`src/rtl/imem_loader_pkg.sv`:
```
// Shared types and widths for the boot-time instruction memory loader.
package imem_loader_pkg;

    localparam int IMEM_ADDR_W      = 16;
    localparam int IMEM_WORD_W      = 16;
    localparam int DEFAULT_MEM_SIZE = 1024;

    typedef enum logic [3:0] {
        S_IDLE,
        S_LEN_HI,
        S_LEN_LO,
        S_DATA_HI,
        S_DATA_LO,
        S_WRITE,
        S_CHK,
        S_DONE,
        S_ERROR
    } loader_state_t;

endpackage

```
`src/rtl/imem_loader.sv`:
```
// Receives a length-prefixed byte frame, packs 16-bit words into the instruction
// RAM and releases the CPU only after the XOR checksum matches.
module imem_loader
    import imem_loader_pkg::*;
#(
    parameter int MEM_SIZE = DEFAULT_MEM_SIZE
) (
    input  logic                   clk,
    input  logic                   rst,
    input  logic                   start,
    input  logic [7:0]             rx_data,
    input  logic                   rx_valid,
    output logic                   rx_ready,
    output logic                   wr_en,
    output logic [IMEM_ADDR_W-1:0] wr_address,
    output logic [IMEM_WORD_W-1:0] wr_data,
    output logic                   cpu_hold,
    output logic                   done,
    output logic                   error
);

    localparam int          IDX_W     = $clog2(MEM_SIZE / 4) + 1;
    localparam logic [16:0] MAX_WORDS = 17'(MEM_SIZE / 4);

    loader_state_t    state, state_n;
    logic [7:0]       len_hi;
    logic [15:0]      len;
    logic [15:0]      len_full;
    logic [7:0]       hi_byte;
    logic [7:0]       chk;
    logic [IDX_W-1:0] index;
    logic [IDX_W-1:0] idx_inc;
    logic             hs;

    assign hs       = rx_valid && rx_ready;
    assign len_full = {len_hi, rx_data};
    assign idx_inc  = index + 1'b1;

    always_ff @(posedge clk or posedge rst) begin
        if (rst) state <= S_IDLE;
        else     state <= state_n;
    end

    always_comb begin
        state_n  = state;
        rx_ready = 1'b0;
        cpu_hold = 1'b1;
        done     = 1'b0;
        error    = 1'b0;
        case (state)
            S_IDLE: begin
                cpu_hold = 1'b0;
                if (start) state_n = S_LEN_HI;
            end
            S_LEN_HI: begin
                rx_ready = 1'b1;
                if (rx_valid) state_n = S_LEN_LO;
            end
            S_LEN_LO: begin
                rx_ready = 1'b1;
                if (rx_valid)
                    state_n = (len_full == 16'd0 || {1'b0, len_full} > MAX_WORDS) ? S_ERROR : S_DATA_HI;
            end
            S_DATA_HI: begin
                rx_ready = 1'b1;
                if (rx_valid) state_n = S_DATA_LO;
            end
            S_DATA_LO: begin
                rx_ready = 1'b1;
                if (rx_valid) state_n = S_WRITE;
            end
            S_WRITE: state_n = (16'(idx_inc) == len) ? S_CHK : S_DATA_HI;
            S_CHK: begin
                rx_ready = 1'b1;
                if (rx_valid) state_n = (rx_data == chk) ? S_DONE : S_ERROR;
            end
            S_DONE: begin
                cpu_hold = 1'b0;
                done     = 1'b1;
                if (start) state_n = S_LEN_HI;
            end
            S_ERROR: begin
                error = 1'b1;
                if (start) state_n = S_LEN_HI;
            end
            default: state_n = S_IDLE;
        endcase
    end

    // Write port is registered on the DATA_LO handshake so it is valid exactly in WRITE.
    always_ff @(posedge clk or posedge rst) begin
        if (rst) begin
            len_hi     <= '0;
            len        <= '0;
            hi_byte    <= '0;
            chk        <= '0;
            index      <= '0;
            wr_en      <= 1'b0;
            wr_address <= '0;
            wr_data    <= '0;
        end else begin
            wr_en <= 1'b0;
            case (state)
                S_IDLE, S_DONE, S_ERROR: begin
                    if (start) begin
                        chk        <= '0;
                        index      <= '0;
                        wr_address <= '0;
                    end
                end
                S_LEN_HI: if (hs) len_hi <= rx_data;
                S_LEN_LO: if (hs) len <= len_full;
                S_DATA_HI: begin
                    if (hs) begin
                        hi_byte <= rx_data;
                        chk     <= chk ^ rx_data;
                    end
                end
                S_DATA_LO: begin
                    if (hs) begin
                        chk        <= chk ^ rx_data;
                        wr_en      <= 1'b1;
                        wr_address <= IMEM_ADDR_W'({index, 2'b00});
                        wr_data    <= {hi_byte, rx_data};
                    end
                end
                S_WRITE: index <= idx_inc;
                default: ;
            endcase
        end
    end

endmodule

```
`config.mk`:
```
export PLATFORM = ihp-sg13g2
export DESIGN_NAME = imem_loader
export DESIGN_NICKNAME = d
export VERILOG_FILES = /design/src/rtl/imem_loader_pkg.sv /design/src/rtl/imem_loader.sv
export SDC_FILE = /design/constraint.sdc
export NUM_CORES = 1
export LEC_CHECK = 0
export BUFFER_PORTS_ARGS = -buffer_cell sg13g2_buf_2
export CAP_MARGIN = 20
export CORE_MARGIN = 35
export CORE_UTILIZATION = 55
export DETAILED_ROUTE_END_ITERATION = 8
export MAX_ROUTING_LAYER = Metal4
export PLACE_DENSITY = 0.74
export SLEW_MARGIN = 20
export SYNTH_ARGS = -nofsm -noshare
export SYNTH_HDL_FRONTEND = slang
export SYNTH_SLANG_ARGS = --single-unit
```
`constraint.sdc`:
```
create_clock -name clk -period 5 [get_ports clk]
set_clock_uncertainty 0.2 [all_clocks]
set_input_delay 0.25 -clock clk [delete_from_list [all_inputs] [get_ports clk]]
set_output_delay 0.25 -clock clk [all_outputs]
set_load 0.005 [all_outputs]
```
==> out/results.txt <==
status -> finished, violations left
failing checks -> max-fanout violations
post-layout util -> 64.7%
crit-path max cell delay -> 0.23 ns
slew margin rel. -> 83.7%
DRC violation count after routing -> 0
XOR/XNOR share of the synthesized area -> 2.65%
critical path arrival -> 1.77 ns
CTS root buffer -> buf_4
Yosys top cell area share -> 54.4%
GRT Util Overall -> 7.25%
tap cells -> 0
MaxCap Viol Count -> 0
via/cell ratio -> 6.27
slack of the critical path -> 3.23 ns
Clock Latency Late Sink -> 0.34 ns
#FFs+latches synth -> 79
Setup CP Type -> reg2reg
grt ovf -> 0
Seq pwr share -> 58.5%
Worst-Margin Slew -> 0.408 ns
Final Setup Violations -> 0
Cell Area, Synth -> 0.00712 mm2
CP required -> 5.00 ns
Psw -> 489 uW
fin nets -> 468
fraction of layout cells with a size suffix above 1 -> 14.9%
yosys warns -> 1
number of buffers created by CTS -> 17
post-route antenna net violation count -> 0
global-route wire length before repair -> 20.4 mm
largest net degree at the start of global routing -> 17
Synth Flop Type -> dfrbpq_1
pre-CTS WS -> 3.25 ns
DRT iter0 DRCs -> 175
max-fanout violation count -> 1
count of cell types in the netlist -> 37
VDD IR max -> 3.53 mV
Die W -> 184 um
Crit path top cell by count -> buf_1
Fin. Hold Viols -> 0
routed wire length per instance -> 28.0 um
final setup TNS -> 0 ns
RSZ-0062 raised after global routing -> false
Hold WC Path Type -> in2async
Initial Utilization -> 57.3%
Synth area leader -> dfrbpq_1
H-tree depth -> 4
Sink Count -> 79
switching portion of total power -> 22.7%
Die H -> 184 um
maximum fanout along the worst path -> 8
cell with the most instances after synthesis -> dfrbpq_1
Post-Route WL -> 12.8 mm
count of input and output buffers -> 41
Clk pwr share -> 18.7%
drt pass-1 iters -> 4
Tmin final -> 1.77 ns
number of global-route vias before repair -> 3065
die area -> 0.0338 mm2
Worst-path clk slew -> 0.03 ns
via count -> 2854
Final Instance Area -> 0.00803 mm2
power per cell area -> 268 mW/mm2
area grow syn2layout -> 12.9%
Worst setup SP type -> register
Max Slew Vio Count -> 0
core area -> 0.0124 mm2
Pleak -> 325 nW
TritonCTS clock tree -> done
DP Area -> 0.00751 mm2
Cells after Synth -> 372
post-CTS setup repair buffer count -> 0
Longest Clk Path Bufs -> 2
critical path endpoint category -> register
num ports -> 49
Slowest-stage cell, CP -> dfrbpq_1
mux cell area share after synthesis -> 12.0%
Comb power frac -> 22.8%
simple-gate share of the synthesized area -> 14.8%
commonest cells in the netlist -> dfrbpq_1, mux2_1, o21ai_1
share of the clock period used by the worst path -> 35.3%
largest family of logic cells by synthesized area -> simple AND/OR/NAND/NOR gates
Final GP Congestion -> 0.604
post-synthesis compound-gate area fraction -> 10.7%
Site Rows -> 29
crit-path cells -> buf_1, buf_1, a22oi_1, nand2b_1, buf_1, buf_1, nor2_1, o21ai_1, o21ai_1
average cell area after synthesis -> 19.1 um2
antenna violations before repair -> 0
Max Clk Rate -> 566 MHz
diode count -> 0
register area share after synthesis -> 54.4%
Int Pwr -> 1.66 mW
Post-DP HPWL -> 9.57 mm
cts repair resizes -> 0
synth top area cells -> dfrbpq_1, mux2_1, o21ai_1
R2R Setup Slk -> 3.23 ns
[critical path: cells and delay by family, from the launching register on]
family          cells  cell delay, ns
flops               1            0.23
simple gates        2            0.28
buf+inv             4            0.65
compound gates      3            0.27
[path summary, 6_finish.rpt]
| kind | start | to | cells after the start |
|---|---|---|---|
| hold / removal | rst | hi_byte[3] | 2 |
| hold reg to reg | wr_address[2] | wr_address[2] | 2 |
| max in group asynchronous | rst | wr_address[4] | 6 |
| min in group clk | start | wr_address[10] | 4 |
| setup reg to reg | state[2] | chk[4] | 9 |
| setup / recovery | state[2] | chk[4] | 9 |
[placed cells by master (no fill, tap or decap), types with 3 or more instances in the layout]
cell type	synthesis	layout
a21o_1	7	7
a21oi_1	10	10
a221oi_1	3	3
a22oi_1	13	13
and2_1	4	4
buf_1	11	33
buf_2	7	41
buf_8	2	16
dfrbpq_1	79	79
dlygate4sd3_1	0	8
inv_1	19	20
mux2_1	46	46
nand2_1	20	20
nand2b_1	13	13
nand3_1	8	8
nand3b_1	5	5
nor2_1	26	26
nor3_1	7	7
nor3_2	3	3
nor4_1	8	8
o21ai_1	44	44
or2_1	3	3
tielo	1	7
xnor2_1	11	11
[layout make-up]
cell class                      instances  area (um2)
Fill cell                             607        4380
Inverter                               20         111
Clock buffer                           17         392
Multi-Input combinational cell        249        2860
Timing Repair Buffer                   82         742
Tie cell                                7        50.8
Sequential cell                        79        3870
Clock inverter                          1        5.44
[metrics by stage]
stage               hold slack (ns)  power (mW)  cells
finish                       0.0143        2.15    455
global placement             0.0901        1.74    429
global route                0.00214        2.26    455
CTS                        0.000710        2.17    455
floorplan                    0.0780        1.62    378
detailed placement           0.0930        1.76    429
[power groups by stage]
stage / sequential [mW] / clock [mW] / combinational [mW]
after floorplan: 1.24 / 0 / 0.382
after global placement: 1.26 / 0 / 0.480
after detailed placement: 1.27 / 0 / 0.489
after CTS: 1.26 / 0.410 / 0.498
after global routing: 1.28 / 0.433 / 0.551
final: 1.26 / 0.403 / 0.491
[state kept, by name, summed over array words and instances, names as in the netlist]
register / flops
wr_en: 1
len: 16
wr_address: 9
hi_byte: 8
wr_data: 16
index: 9
chk: 8
state: 4
len_hi: 8
[logic make-up after synthesis]
kind of cell / after synthesis
buf+inv: 43
flops: 79
mux: 47
xor+xnor: 13
other cells: 1
compound gates: 77
simple gates: 112
[routing by layer]
layer   wire length, um  up-vias  GRT usage, %
Metal5                0        -             -
Metal4              173        0         0.129
Metal3             5330       34          8.18
Metal2             7250     1301          13.2
Metal1                -     1519             -
[timing repair]
| item | CTS | global route |
|---|---|---|
| hold buffers | 8 | 0 |
| setup endpoints to repair | 0 | 0 |
| hold endpoints to repair | 31 | 0 |
Note: power is estimated with default switching activity, not from simulation.
